$ cat src/rtl/data_bus_bridge.sv
// data_bus_bridge: processor data port to a req/ack data memory plus LED/switch I/O.
// Optional macro DATA_BUS_WRITE_BUFFER_EN compiles in a one-entry posted write buffer.
module data_bus_bridge #(
  parameter int WORD_SIZE = 16,
  parameter int TIMEOUT   = 15,
  parameter int LED_BITS  = 10
) (
  input  logic                 Clock,
  input  logic                 Reset,
  input  logic [WORD_SIZE-1:0] DataAddr,
  input  logic [WORD_SIZE-1:0] DataOut,
  input  logic                 ReadData,
  input  logic                 WriteData,
  output logic [WORD_SIZE-1:0] DataIn,
  output logic                 DataWaitreq,
  output logic                 mem_req,
  output logic                 mem_we,
  output logic [WORD_SIZE-1:0] mem_addr,
  output logic [WORD_SIZE-1:0] mem_wdata,
  input  logic                 mem_ack,
  input  logic [WORD_SIZE-1:0] mem_rdata,
  input  logic [LED_BITS-1:0]  SW,
  output logic [LED_BITS-1:0]  LEDR,
  output logic                 bus_err
);

  localparam int                   CNT_W        = $clog2(TIMEOUT + 1);
  localparam logic [CNT_W-1:0]     CNT_LAST     = CNT_W'(TIMEOUT - 1);
  localparam logic [3:0]           LED_REGION   = 4'h1;
  localparam logic [3:0]           SW_REGION    = 4'h3;
  localparam logic [WORD_SIZE-1:0] TIMEOUT_DATA = WORD_SIZE'(16'hDEAD);

`ifdef DATA_BUS_WRITE_BUFFER_EN
  localparam logic POSTED_WRITES = 1'b1;
`else
  localparam logic POSTED_WRITES = 1'b0;
`endif

  typedef enum logic [1:0] {
    ST_IDLE = 2'd0,
    ST_REQ  = 2'd1,
    ST_DONE = 2'd2
  } state_t;

  state_t               state_r;
  state_t               state_next_s;
  logic [CNT_W-1:0]     cnt_r;
  logic                 mem_req_r;
  logic                 mem_we_r;
  logic [WORD_SIZE-1:0] mem_addr_r;
  logic [WORD_SIZE-1:0] mem_wdata_r;
  logic [WORD_SIZE-1:0] rdata_r;
  logic [LED_BITS-1:0]  led_r;
  logic                 bus_err_r;

  logic [3:0]           region_s;
  logic                 led_sel_s;
  logic                 sw_sel_s;
  logic                 mem_sel_s;
  logic                 access_s;
  logic                 is_write_s;
  logic                 mem_start_s;
  logic                 req_end_s;
  logic                 drain_s;
  logic                 waitreq_s;
  logic [WORD_SIZE-1:0] data_in_s;

  assign region_s    = DataAddr[WORD_SIZE-1 -: 4];
  assign led_sel_s   = (region_s == LED_REGION);
  assign sw_sel_s    = (region_s == SW_REGION);
  assign mem_sel_s   = !led_sel_s && !sw_sel_s;
  assign access_s    = ReadData || WriteData;
  assign is_write_s  = WriteData && !ReadData;
  assign mem_start_s = (state_r == ST_IDLE) && access_s && mem_sel_s;
  assign req_end_s   = (state_r == ST_REQ) && (mem_ack || (cnt_r == CNT_LAST));
  // With posted writes every write transaction in flight is a buffer drain.
  assign drain_s     = POSTED_WRITES && mem_we_r && (state_r != ST_IDLE);

  // FSM state register
  always_ff @(posedge Clock) begin
    if (Reset) begin
      state_r <= ST_IDLE;
    end else begin
      state_r <= state_next_s;
    end
  end

  // FSM next-state logic
  always_comb begin
    state_next_s = state_r;
    case (state_r)
      ST_IDLE: state_next_s = mem_start_s ? ST_REQ : ST_IDLE;
      ST_REQ:  state_next_s = req_end_s ? ST_DONE : ST_REQ;
      ST_DONE: state_next_s = ST_IDLE;
      default: state_next_s = ST_IDLE;
    endcase
  end

  // FSM outputs toward the processor
  always_comb begin
    waitreq_s = 1'b0;
    data_in_s = {WORD_SIZE{1'b0}};
    case (state_r)
      ST_IDLE: begin
        if (mem_start_s) begin
          waitreq_s = !(POSTED_WRITES && is_write_s);
        end else if (ReadData && sw_sel_s) begin
          data_in_s = WORD_SIZE'(SW);
        end else if (ReadData && led_sel_s) begin
          data_in_s = WORD_SIZE'(led_r);
        end else begin
          data_in_s = {WORD_SIZE{1'b0}};
        end
      end
      ST_REQ: begin
        waitreq_s = drain_s ? access_s : 1'b1;
      end
      ST_DONE: begin
        if (drain_s) begin
          waitreq_s = access_s;
        end else if (!mem_we_r) begin
          data_in_s = rdata_r;
        end else begin
          data_in_s = {WORD_SIZE{1'b0}};
        end
      end
      default: begin
        waitreq_s = 1'b0;
        data_in_s = {WORD_SIZE{1'b0}};
      end
    endcase
  end

  // Memory request, timeout counter, captured read data and sticky error
  always_ff @(posedge Clock) begin
    if (Reset) begin
      mem_req_r   <= 1'b0;
      mem_we_r    <= 1'b0;
      mem_addr_r  <= {WORD_SIZE{1'b0}};
      mem_wdata_r <= {WORD_SIZE{1'b0}};
      rdata_r     <= {WORD_SIZE{1'b0}};
      cnt_r       <= {CNT_W{1'b0}};
      bus_err_r   <= 1'b0;
    end else if (mem_start_s) begin
      mem_req_r   <= 1'b1;
      mem_we_r    <= is_write_s;
      mem_addr_r  <= DataAddr;
      mem_wdata_r <= DataOut;
      cnt_r       <= {CNT_W{1'b0}};
    end else if (state_r == ST_REQ) begin
      if (mem_ack) begin
        rdata_r   <= mem_rdata;
        mem_req_r <= 1'b0;
      end else if (cnt_r == CNT_LAST) begin
        rdata_r   <= TIMEOUT_DATA;
        bus_err_r <= 1'b1;
        mem_req_r <= 1'b0;
      end else begin
        cnt_r     <= cnt_r + {{(CNT_W-1){1'b0}}, 1'b1};
      end
    end else begin
      mem_req_r <= 1'b0;
    end
  end

  // LED register, written only by an LED-region store accepted in IDLE
  always_ff @(posedge Clock) begin
    if (Reset) begin
      led_r <= {LED_BITS{1'b0}};
    end else if ((state_r == ST_IDLE) && is_write_s && led_sel_s) begin
      led_r <= DataOut[LED_BITS-1:0];
    end else begin
      led_r <= led_r;
    end
  end

  assign DataIn      = data_in_s;
  assign DataWaitreq = waitreq_s;
  assign mem_req     = mem_req_r;
  assign mem_we      = mem_we_r;
  assign mem_addr    = mem_addr_r;
  assign mem_wdata   = mem_wdata_r;
  assign LEDR        = led_r;
  assign bus_err     = bus_err_r;

endmodule
$ cat config.mk
export PLATFORM = asap7
export DESIGN_NAME = data_bus_bridge
export DESIGN_NICKNAME = d
export VERILOG_FILES = /design/src/rtl/data_bus_bridge.sv
export SDC_FILE = /design/constraint.sdc
export NUM_CORES = 1
export LEC_CHECK = 0
export BUFFER_PORTS_ARGS = -buffer_cell BUFx3_ASAP7_75t_R
export CAP_MARGIN = 20
export CORE_UTILIZATION = 43
export CORNER = BC
export CTS_CLUSTER_DIAMETER = 40
export DETAILED_ROUTE_END_ITERATION = 7
export PLACE_DENSITY = 0.71
export SLEW_MARGIN = 20
export SYNTH_ARGS = -nofsm -noshare
export SYNTH_HDL_FRONTEND = slang
export SYNTH_SLANG_ARGS = --single-unit
$ cat constraint.sdc
# times in ps, capacitances in fF
create_clock -name Clock -period 565 [get_ports Clock]
set_input_delay 113 -clock Clock [delete_from_list [all_inputs] [get_ports Clock]]
set_output_delay 113 -clock Clock [all_outputs]
set_load 0.5 [all_outputs]
==> results by group, run 1 <==
Run status
  • Status: complete, no violations

STA
  • Setup tns final: 0 ps
  • Max-slew headroom: around two fifths
  • Worst Tran Pin Value: 191 ps
  • RSZ-0062 raised after global routing: false
  • Max Slew Vio Count: 0
  • Fin crit period: 377 ps
  • Fin crit share: 66.8%
  • # setup viols final: 0
  • Final hold violation count: 0
  • Maximum clock frequency: ~2.7 GHz
  • Clock Skew: 3.45 ps

Synthesis
  • Leading area contributor after synthesis: DFFHQNx1
  • Most frequent cells after synthesis: DFFHQNx1 (67), INVx1 (67), OA211x2 (44), OR2x2 (25), BUFx2 (20)
  • Yosys Warn Count: 1
  • Ys async rst share: 0%
  • Synth area leaders: DFFHQNx1 (44%), OA211x2 (12%), INVx1 (6.6%)
  • Primary FF master, synth: DFFHQNx1
  • Post-synthesis sequential area ratio: 43.8%
  • Synthesized instance count: 340
  • Top-area cell type share of the netlist area: between 40% and 50%
  • Post-synthesis register bit count: 67
  • Synth Area per Inst: 0.131 um2
  • Netlist Area Pre-Place: ~45 um2
  • Syn_nets: approximately 400
  • Post-synth cell types: 25

Setup path
  • WP buf/inv: 3
  • CP peak stage delay: 50 ps
  • CP max FO: 12
  • Critical-path top delay cell: OR4x1
  • Critical Path, Cell by Cell: BUFx3 -> INVx1 -> OR4x1 -> OR2x2 -> OAI22x1 -> BUFx3
  • Critical path class: primary input to output pin
  • Data arrival time of the critical path: between 200 and 300 ps
  • Critical Path Start Type: primary input
  • Critical Path Sink Type: output pin
  • Required time worst endpoint: 452 ps
  • Delay-heaviest family, CP: simple AND/OR/NAND/NOR gates
  • Most frequent CP cell: BUFx3

Route
  • Final wirelength: 977 um
  • Initial DRC count: approximately 120
  • Residual DRC: 0
  • Post-DRT Antenna Nets: 0
  • Via count: roughly 3,300
  • Router iterations before antenna repair: 3
  • Vias/cell: around 6.2
  • WL/cell: between 1.5 and 2 um

Final layout
  • # diodes: 0
  • Filler cells: 560
  • Area growth syn-to-layout: 27.8%
  • Area taken by multi-input logic gates: between 20 and 25 um2
  • Share of layout cells above drive strength 1: about half
  • FF/Latch Area: about 20 um2
  • Final #Nets: 514
  • Finished Layout Cells: 530
  • Final Instance Area: between 50 and 60 um2

Clock network
  • Post-CTS Hold Buffers: 0
  • Skew-Pair Late Insertion Delay: 46 ps
  • Num CTS Buffers: 9
  • TritonCTS Sinks: 67
  • # Post-CTS Setup Buffers: 0
  • CTS-repair resized insts: 0
  • CTS tree: built
  • CTS Buffer Depth: 2
  • H-Tree Depth: 3
  • Root Driver: BUFx2
  • Reg clk slew, reported paths: around 25 ps

Die
  • Core area: slightly above 100 um2
  • Ports: roughly 130
  • Die height: 12.2 um
  • Starting Density: a little over two fifths
  • Chip width: around 12 um
  • Num rows: 37
  • Die area: ~150 um2

Hold path
  • HP Class: register to register

Power and ir drop
  • Power density cells: around 7300 nW/um2
  • Leak: between 0.03 and 0.04 uW
  • VDD IR-drop max: 2.64 mV

Global route
  • Vias in the first global route: about 3,300
  • Tot GR Track Use: around 8.0%
  • Largest net degree at the start of global routing: approximately 50
  • GR Overflow Total: 0
  • First-pass GRT wire length: between 1500 and 2000 um

Placed design
  • Detail Placement HPWL: 741 um
  • Cells after DPL: 514
  • I/O Buffers: roughly 120
  • DP Area: between 50 and 60 um2
  • GP Congestion: about 0.55

Flow run
  • Max_cap viols: 0
[cell families after synthesis]
group	share of synthesized area [%]
AND/OR/NAND/NOR	18.7
buffers and inverters	11.2
AO/OA/AOI/OAI	25.6
flip-flops	43.8
XOR/XNOR	0.720
[registers in the layout (all words and copies together) (netlist names)]
signal,count
rdata_r,16
mem_wdata,16
state_r,2
mem_addr,16
LEDR,10
mem_we,1
cnt_r,4
bus_err,1
mem_req,1
[worst register-to-register path: cells and delay by family, from the launching register on]
kind            cells  stage delay, ps
compound gates      3             124
flops               1              60
simple gates        1              47
[where the power goes]
group          internal, uW  switching [uW]  total [uW]
registers               198            6.67         204
clock network          43.3            69.5         113
logic                  57.9            39.4        97.3
[final cells by class]
cell class                 instances  share of cell area [%]
inverter                          67                    5.15
timing repair buffer             124                    19.0
tap                               74                    3.79
clock inverter                     5                   0.742
sequential                        67                    34.3
clock buffer                      11                    1.77
multi-input combinational        182                    35.2
[metal layers]
metal | vias to the layer above | GRT usage (%) | routed length, um
M1 | 1362 | - | -
M2 | 1648 | 18.0 | 391
M3 | 207 | 13.9 | 411
M4 | 70 | 4.89 | 118
M5 | 0 | 3.23 | 56
M6 | 0 | 0 | 0
M7 | - | 0 | 0
[placed cells by master (no fill, tap or decap), drive strengths merged]
cell type / count
NAND2: 16
AND4: 1
AO32: 5
INV: 72
AND5: 1
AOI21: 2
OR2: 31
AO21: 2
OA31: 1
DFFHQN: 67
XNOR2: 1
AND2: 2
OAI21: 2
XOR2: 1
AOI221: 11
OR4: 3
OAI22: 10
AND3: 5
OR3: 17
OA21: 11
OA211: 44
NOR2: 16
BUF: 135
[through the flow]
step / hold slack [ps] / setup WS, ps / utilization, % / total power [uW]
CTS: 42.0 / 188 / 56.2 / 417
global placement: 40.5 / 189 / 54.7 / 309
floorplan: 39.3 / 243 / - / 276
detailed placement: 40.6 / 188 / 54.7 / 309
global route: 43.4 / 182 / 56.2 / 428
finish: 41.5 / 188 / 56.2 / 415
[final timing paths]
kind	start	end	slack, ps	cells past startpoint
max	DataAddr[12]	DataIn[5]	188	6
min	rdata_r[12]$_SDFFE_PP0P_	rdata_r[12]$_SDFFE_PP0P_	41	1
max reg2reg	state_r[1]$_SDFF_PP0_	mem_wdata[1]$_SDFFE_PP0P_	333	4
min reg2reg	rdata_r[12]$_SDFFE_PP0P_	rdata_r[12]$_SDFFE_PP0P_	41	1
No activity file was read; power rests on OpenSTA's default activity.
==> run 2: changes to the inputs <==
Settings changed: PLACE_DENSITY 0.71 to 0.74.
Clock period 565 ps to 310 ps, I/O delays scaled along.
==> run 2 against run 1 <==
First-iteration DRC count down 38%. Global-route usage about the same. Critical path depth down 2. Sequential cell count is the same. Final cell count grew 0.94%. Critical path type is now register to output pin. Critical endpoint is now DataWaitreq. Largest cell class unchanged.
==> results by group, run 2 (same netlist as run 1, synthesis figures left out) <==
Route
  • Post-DRT Antenna Nets: 0 (unchanged)
  • WL/cell: 1.83 um (-0.83%)
  • Vias/cell: 6.38 (+2.9%)
  • Final wirelength: 978 um (+0.10%)
  • Initial DRC count: 71 (-38%)
  • Router iterations before antenna repair: 3 (unchanged)
  • Residual DRC: 0 (unchanged)
  • Via count: 3,414 (+3.9%)

Die
  • Die height: 12.2 um (unchanged)
  • Die area: 148 um2 (unchanged)
  • Num rows: 37 (unchanged)
  • Starting Density: 43.9% (unchanged)
  • Core area: 101 um2 (unchanged)
  • Ports: 125 (unchanged)
  • Chip width: 12.2 um (unchanged)

Final layout
  • Most common cell after layout, fill and taps aside: BUFx3
  • Fin util: 56.8% (+0.63 points)
  • Share of layout cells above drive strength 1: 51.4% (+0.53 points)
  • Final #Nets: 519 (+0.97%)
  • Most frequent cells in the layout: BUFx3 (128), DFFHQNx1 (67), INVx1 (67)
  • FF/Latch Area: 19.5 um2 (unchanged)
  • Area taken by multi-input logic gates: 20.0 um2 (unchanged)
  • Filler cells: 548 (-2.1%)
  • Area growth syn-to-layout: 29.3%
  • # diodes: 0 (unchanged)

Placed design
  • Detail Placement HPWL: 746 um (+0.77%)
  • GP Congestion: 0.545 (-0.62%)
  • I/O Buffers: 124 (unchanged)

Clock network
  • Num CTS Buffers: 9 (unchanged)
  • H-Tree Depth: 3 (unchanged)
  • CTS tree: built
  • Reg clk slew, reported paths: 26 ps (about the same)
  • Root Driver: BUFx2
  • CTS Buffer Depth: 2 (unchanged)
  • Post-CTS Hold Buffers: 0 (unchanged)
  • Skew-Pair Late Insertion Delay: 46 ps (about the same)
  • # Post-CTS Setup Buffers: 0 (unchanged)
  • TritonCTS Sinks: 67 (unchanged)
  • CTS-repair resized insts: 0 (unchanged)

Power and ir drop
  • Cell Int Power: 563 uW (+88%)
  • Comb power frac: 23.2% (-0.3 points)
  • Proportion of power drawn by flip-flops and latches: 48.0% (-1.3 points)
  • VDD IR-drop max: 4.31 mV (+64%)
  • Power density cells: 13,500 nW/um2 (+85%)
  • Clock share of power: 28.8% (+1.6 points)
  • Net Switching: 213 uW (+84%)
  • Switching Fraction: 27.4% (-0.44 points)
  • Leak: 0.0363 uW (+2.0%)

Flow run
  • Max_cap viols: 0 (unchanged)

STA
  • Fin crit share: roughly 92%
  • Max Slew Vio Count: 0 (unchanged)
  • Setup tns final: 0 ps (unchanged)
  • Worst Tran Pin Value: 106 ps (-85.3 ps)
  • Maximum clock frequency: approximately 3.5 GHz
  • Final hold violation count: 0 (unchanged)
  • Max-slew headroom: 67.0% (+27 points)
  • Clock Skew: 4.49 ps (+1.04 ps)
  • # setup viols final: 0 (unchanged)
  • Fin crit period: 286 ps
  • RSZ-0062 raised after global routing: false

Setup path
  • Data arrival time of the critical path: 224 ps (-40 ps)
  • Required time worst endpoint: 248 ps (-204 ps)
  • Worst r2r src: state_r[1]$_SDFF_PP0_
  • Critical path class: register to output pin
  • R2r setup slk: 76 ps (-256 ps)
  • Critical Path Start Type: register
  • R2R Path End: mem_wdata[14]$_SDFFE_PP0P_
  • FF-to-FF path depth: 5 (+1)
  • CP max FO: 15 (+3)
  • Critical Path Sink Type: output pin

Global route
  • GR Overflow Total: 0 (unchanged)
  • Vias in the first global route: 3,341 (+1.5%)
  • Tot GR Track Use: 8.08% (+0.038 points)
  • First-pass GRT wire length: 1560 um (+0.45%)
  • Largest net degree at the start of global routing: 49 (unchanged)

Hold path
  • HP Class: primary input to register
  • Min-delay src: mem_rdata[13]
  • Hold path depth: 2 (+1)
  • Hold endpoint: rdata_r[13]$_SDFFE_PP0P_

Run status
  • Status: complete, no violations
==> run 2: critical path: stages (launching register included) <==
cell	delay, ps
DFFHQNx1	61
OA211x2	44
OA31x2	37
AO21x1	22
BUFx3	13
==> run 2: layer usage <==
| metal | vias up | track usage, % | wire length (um) |
|---|---|---|---|
| M1 | 1372 | - | - |
| M2 | 1752 | 18.1 | 380 |
| M3 | 215 | 14.0 | 417 |
| M4 | 75 | 4.30 | 122 |
| M5 | 0 | 3.73 | 58 |
| M6 | 0 | 0 | 0 |
| M7 | - | 0 | 0 |
==> run 2: worst max-delay path by stage <==
stage	startpoint	endpoint	slack (ps)	depth (start not counted)
global route	state_r[1]$_SDFF_PP0_	DataWaitreq	14	4
CTS	state_r[1]$_SDFF_PP0_	DataWaitreq	24	4
floorplan	DataAddr[12]	DataIn[0]	90	5
detailed placement	DataAddr[12]	DataIn[5]	66	6
finish	state_r[1]$_SDFF_PP0_	DataWaitreq	24	4
global placement	DataAddr[12]	DataIn[6]	68	6
==> run 2: per-stage QoR <==
step	hold WS, ps	setup WS (ps)	cells	power, uW	cell area, um2
finish	27.3	23.7	535	776	57.6
global route	23.1	14.0	535	799	57.6
CTS	26.3	24.2	535	780	57.6
detailed placement	40.5	66.1	519	566	56.0
global placement	40.5	67.9	519	565	56.0
floorplan	39.3	90.0	340	503	44.6
==> run 2: layout make-up <==
class	count	share of cell area, %
multi-input combinational	182	34.8
sequential	67	33.9
timing repair buffer	129	19.7
inverter	67	5.09
tap	74	3.75
clock buffer	11	2.03
clock inverter	5	0.709
==> run 2: power groups by stage <==
| stage | Combinational, uW | Sequential [uW] | Clock (uW) |
|---|---|---|---|
| floorplan | 119 | 384 | 0 |
| global placement | 179 | 385 | 0 |
| detailed placement | 180 | 386 | 0 |
| CTS | 181 | 373 | 226 |
| global route | 189 | 374 | 235 |
| finish | 180 | 373 | 223 |
==> run 3: changes to the inputs <==
Settings changed: CELL_PAD_IN_SITES_DETAIL_PLACEMENT from default to 0, CELL_PAD_IN_SITES_GLOBAL_PLACEMENT from default to 1, CORE_UTILIZATION 43 to 36, CTS_BUF_LIST from default to BUFx4_ASAP7_75t_R, PLACE_DENSITY 0.74 to default, PLACE_DENSITY_LB_ADDON from default to 0.1, RECOVER_POWER from default to 100.
==> run 3 against run 2 <==
Worst hold slack improved by 0.74 ps. Clock power down 3%. Global-route usage shrank 0.72 points. Non-clock buffer count did not move. Register-to-register slack better by 2 ps. Clock-buffer cell count grew 2. First-iteration DRC count down 5.6%. Sequential cell count did not move. Utilization fell by 9.3 points. Via count down 3.2%. Final cell count increased by 1.1%. Highest routed layer unchanged.
==> results by group, run 3 (same netlist as run 1, synthesis figures left out) <==
Run status
  • Status: complete, no violations

Power and ir drop
  • Power density cells: 13,400 nW/um2 (-0.41%)
  • Leak: 0.0344 uW (-5.2%)
  • VDD IR-drop max: 5.43 mV (+26%)

Hold path
  • Hold endpoint: rdata_r[13]$_SDFFE_PP0P_
  • HP Class: primary input to register
  • Hold path depth: 2 (unchanged)
  • Min-delay src: mem_rdata[13]

Setup path
  • CP peak stage delay: 57 ps (-5 ps)
  • WP buf/inv: 1 (unchanged)
  • Critical path class: register to output pin
  • CP max FO: 26 (+11)
  • FF-to-FF path depth: 5 (unchanged)
  • Critical-path top delay cell: DFFHQNx1
  • R2R Path End: mem_addr[7]$_SDFFE_PP0P_
  • Data arrival time of the critical path: 228 ps (+4 ps)
  • Critical Path Start Type: register
  • Delay-heaviest family, CP: compound AO/OA/AOI/OAI gates
  • Required time worst endpoint: 248 ps (about the same)
  • R2r setup slk: 78 ps (+2 ps)
  • Worst r2r src: state_r[1]$_SDFF_PP0_
  • Critical Path Sink Type: output pin
  • Critical Path, Cell by Cell: OA211x2 -> OA31x2 -> AO21x1 -> BUFx3

Die
  • Ports: 125 (unchanged)
  • Die area: 172 um2 (+16%)
  • Chip width: 13.1 um (+7.8%)
  • Core area: 120 um2 (+18%)
  • Starting Density: 37.3% (-6.7 points)
  • Die height: 13.1 um (+7.8%)
  • Num rows: 40 (+8.1%)

Final layout
  • Fin util: 47.5% (-9.3 points)
  • # diodes: 0 (unchanged)
  • Final #Nets: 519 (unchanged)
  • Final Instance Area: 56.8 um2 (-1.4%)
  • FF/Latch Area: 19.5 um2 (unchanged)
  • Share of layout cells above drive strength 1: 51.4% (unchanged)
  • Area growth syn-to-layout: 27.4%
  • Area taken by multi-input logic gates: 20.0 um2 (unchanged)
  • Filler cells: 668 (+22%)
  • Most frequent cells in the layout: DFFHQNx1 (67), INVx1 (67), BUFx3 (64), BUFx2 (64), OA211x2 (44)

Route
  • M3 WL: 415 um (-0.48%)
  • Residual DRC: 0 (unchanged)
  • Router iterations before antenna repair: 4 (+1)
  • WL/cell: 1.90 um (+3.7%)
  • Initial DRC count: 67 (-5.6%)
  • M4 Wirelength: 103 um (-16%)
  • Post-DRT Antenna Nets: 0 (unchanged)
  • WL M2: 427 um (+12%)
  • Vias/cell: 6.11 (-4.2%)
  • Via count: 3,306 (-3.2%)
  • Final wirelength: 1030 um (+4.9%)
  • Top routing layer in use: M5

STA
  • Worst Tran Pin Value: 109 ps (+3.02 ps)
  • Max Slew Vio Count: 0 (unchanged)
  • Clock Skew: 2.47 ps (-2.02 ps)
  • # setup viols final: 0 (unchanged)
  • Maximum clock frequency: 3.45 GHz (-1.3%)
  • Setup tns final: 0 ps (unchanged)
  • Final hold violation count: 0 (unchanged)
  • Fin crit period: 290 ps (+3.88 ps)
  • Max-slew headroom: 66.1% (-0.94 points)
  • Fin crit share: 93.6% (+1.3 points)
  • RSZ-0062 raised after global routing: false

Placed design
  • Detail Placement HPWL: 773 um (+3.6%)
  • GP Congestion: 0.532 (-2.5%)
  • DP Area: 56.2 um2 (+0.31%)
  • I/O Buffers: 124 (unchanged)

Global route
  • First-pass GRT wire length: 1630 um (+4.4%)
  • GR Overflow Total: 0 (unchanged)
  • Tot GR Track Use: 7.36% (-0.72 points)
  • Vias in the first global route: 3,298 (-1.3%)
  • Largest net degree at the start of global routing: 44 (-10%)

Clock network
  • # Post-CTS Setup Buffers: 0 (unchanged)
  • Post-CTS Hold Buffers: 0 (unchanged)
  • Reg clk slew, reported paths: 16 ps (-10 ps)
  • TritonCTS Sinks: 67 (unchanged)
  • CTS tree: built
  • Root Driver: BUFx4
  • H-Tree Depth: 3 (unchanged)
  • CTS Buffer Depth: 2 (unchanged)
  • Num CTS Buffers: 9 (unchanged)
  • CTS-repair resized insts: 0 (unchanged)
  • Skew-Pair Late Insertion Delay: 46 ps (about the same)

Flow run
  • Max_cap viols: 0 (unchanged)
-- run 3: cell count changes in the layout (fill, tap and decap cells not counted), sizes merged --
cell	delta
BUF	+2
INV	-2
-- run 3: area by class of cell --
class / instances / area share [%]
timing repair buffer: 129 / 18.3
tap: 80 / 4.11
clock inverter: 3 / 0.334
inverter: 67 / 5.16
clock buffer: 13 / 2.34
multi-input combinational: 182 / 35.3
sequential: 67 / 34.4
-- run 3: through the flow --
stage	hold slack [ps]	setup WS, ps	std cells	power (uW)
floorplan	39.3	90.0	340	503
global placement	40.4	64.5	525	566
detailed placement	40.9	63.9	525	566
CTS	26.6	15.2	541	777
global route	24.4	6.77	541	790
finish	28.1	19.8	541	762
-- run 3: worst max-delay path by stage --
stage,to,cells after the start,start
floorplan,DataIn[0],5,DataAddr[12]
global placement,DataWaitreq,5,WriteData
detailed placement,DataWaitreq,5,WriteData
CTS,DataWaitreq,4,state_r[1]$_SDFF_PP0_
global route,DataWaitreq,4,state_r[1]$_SDFF_PP0_
finish,DataWaitreq,4,state_r[1]$_SDFF_PP0_
-- run 3: where the power goes --
group	switching, uW	internal, uW	total (uW)
Clock	114	103	217
Sequential	11.8	362	374
Combinational	71.2	99.2	170
-- run 3: layer usage --
metal  up-vias  GRT usage (%)
M6           0              0
M5           0           4.94
M2        1652           16.5
M7           -              0
M4          79           3.59
M3         203           11.7
M1        1372              -
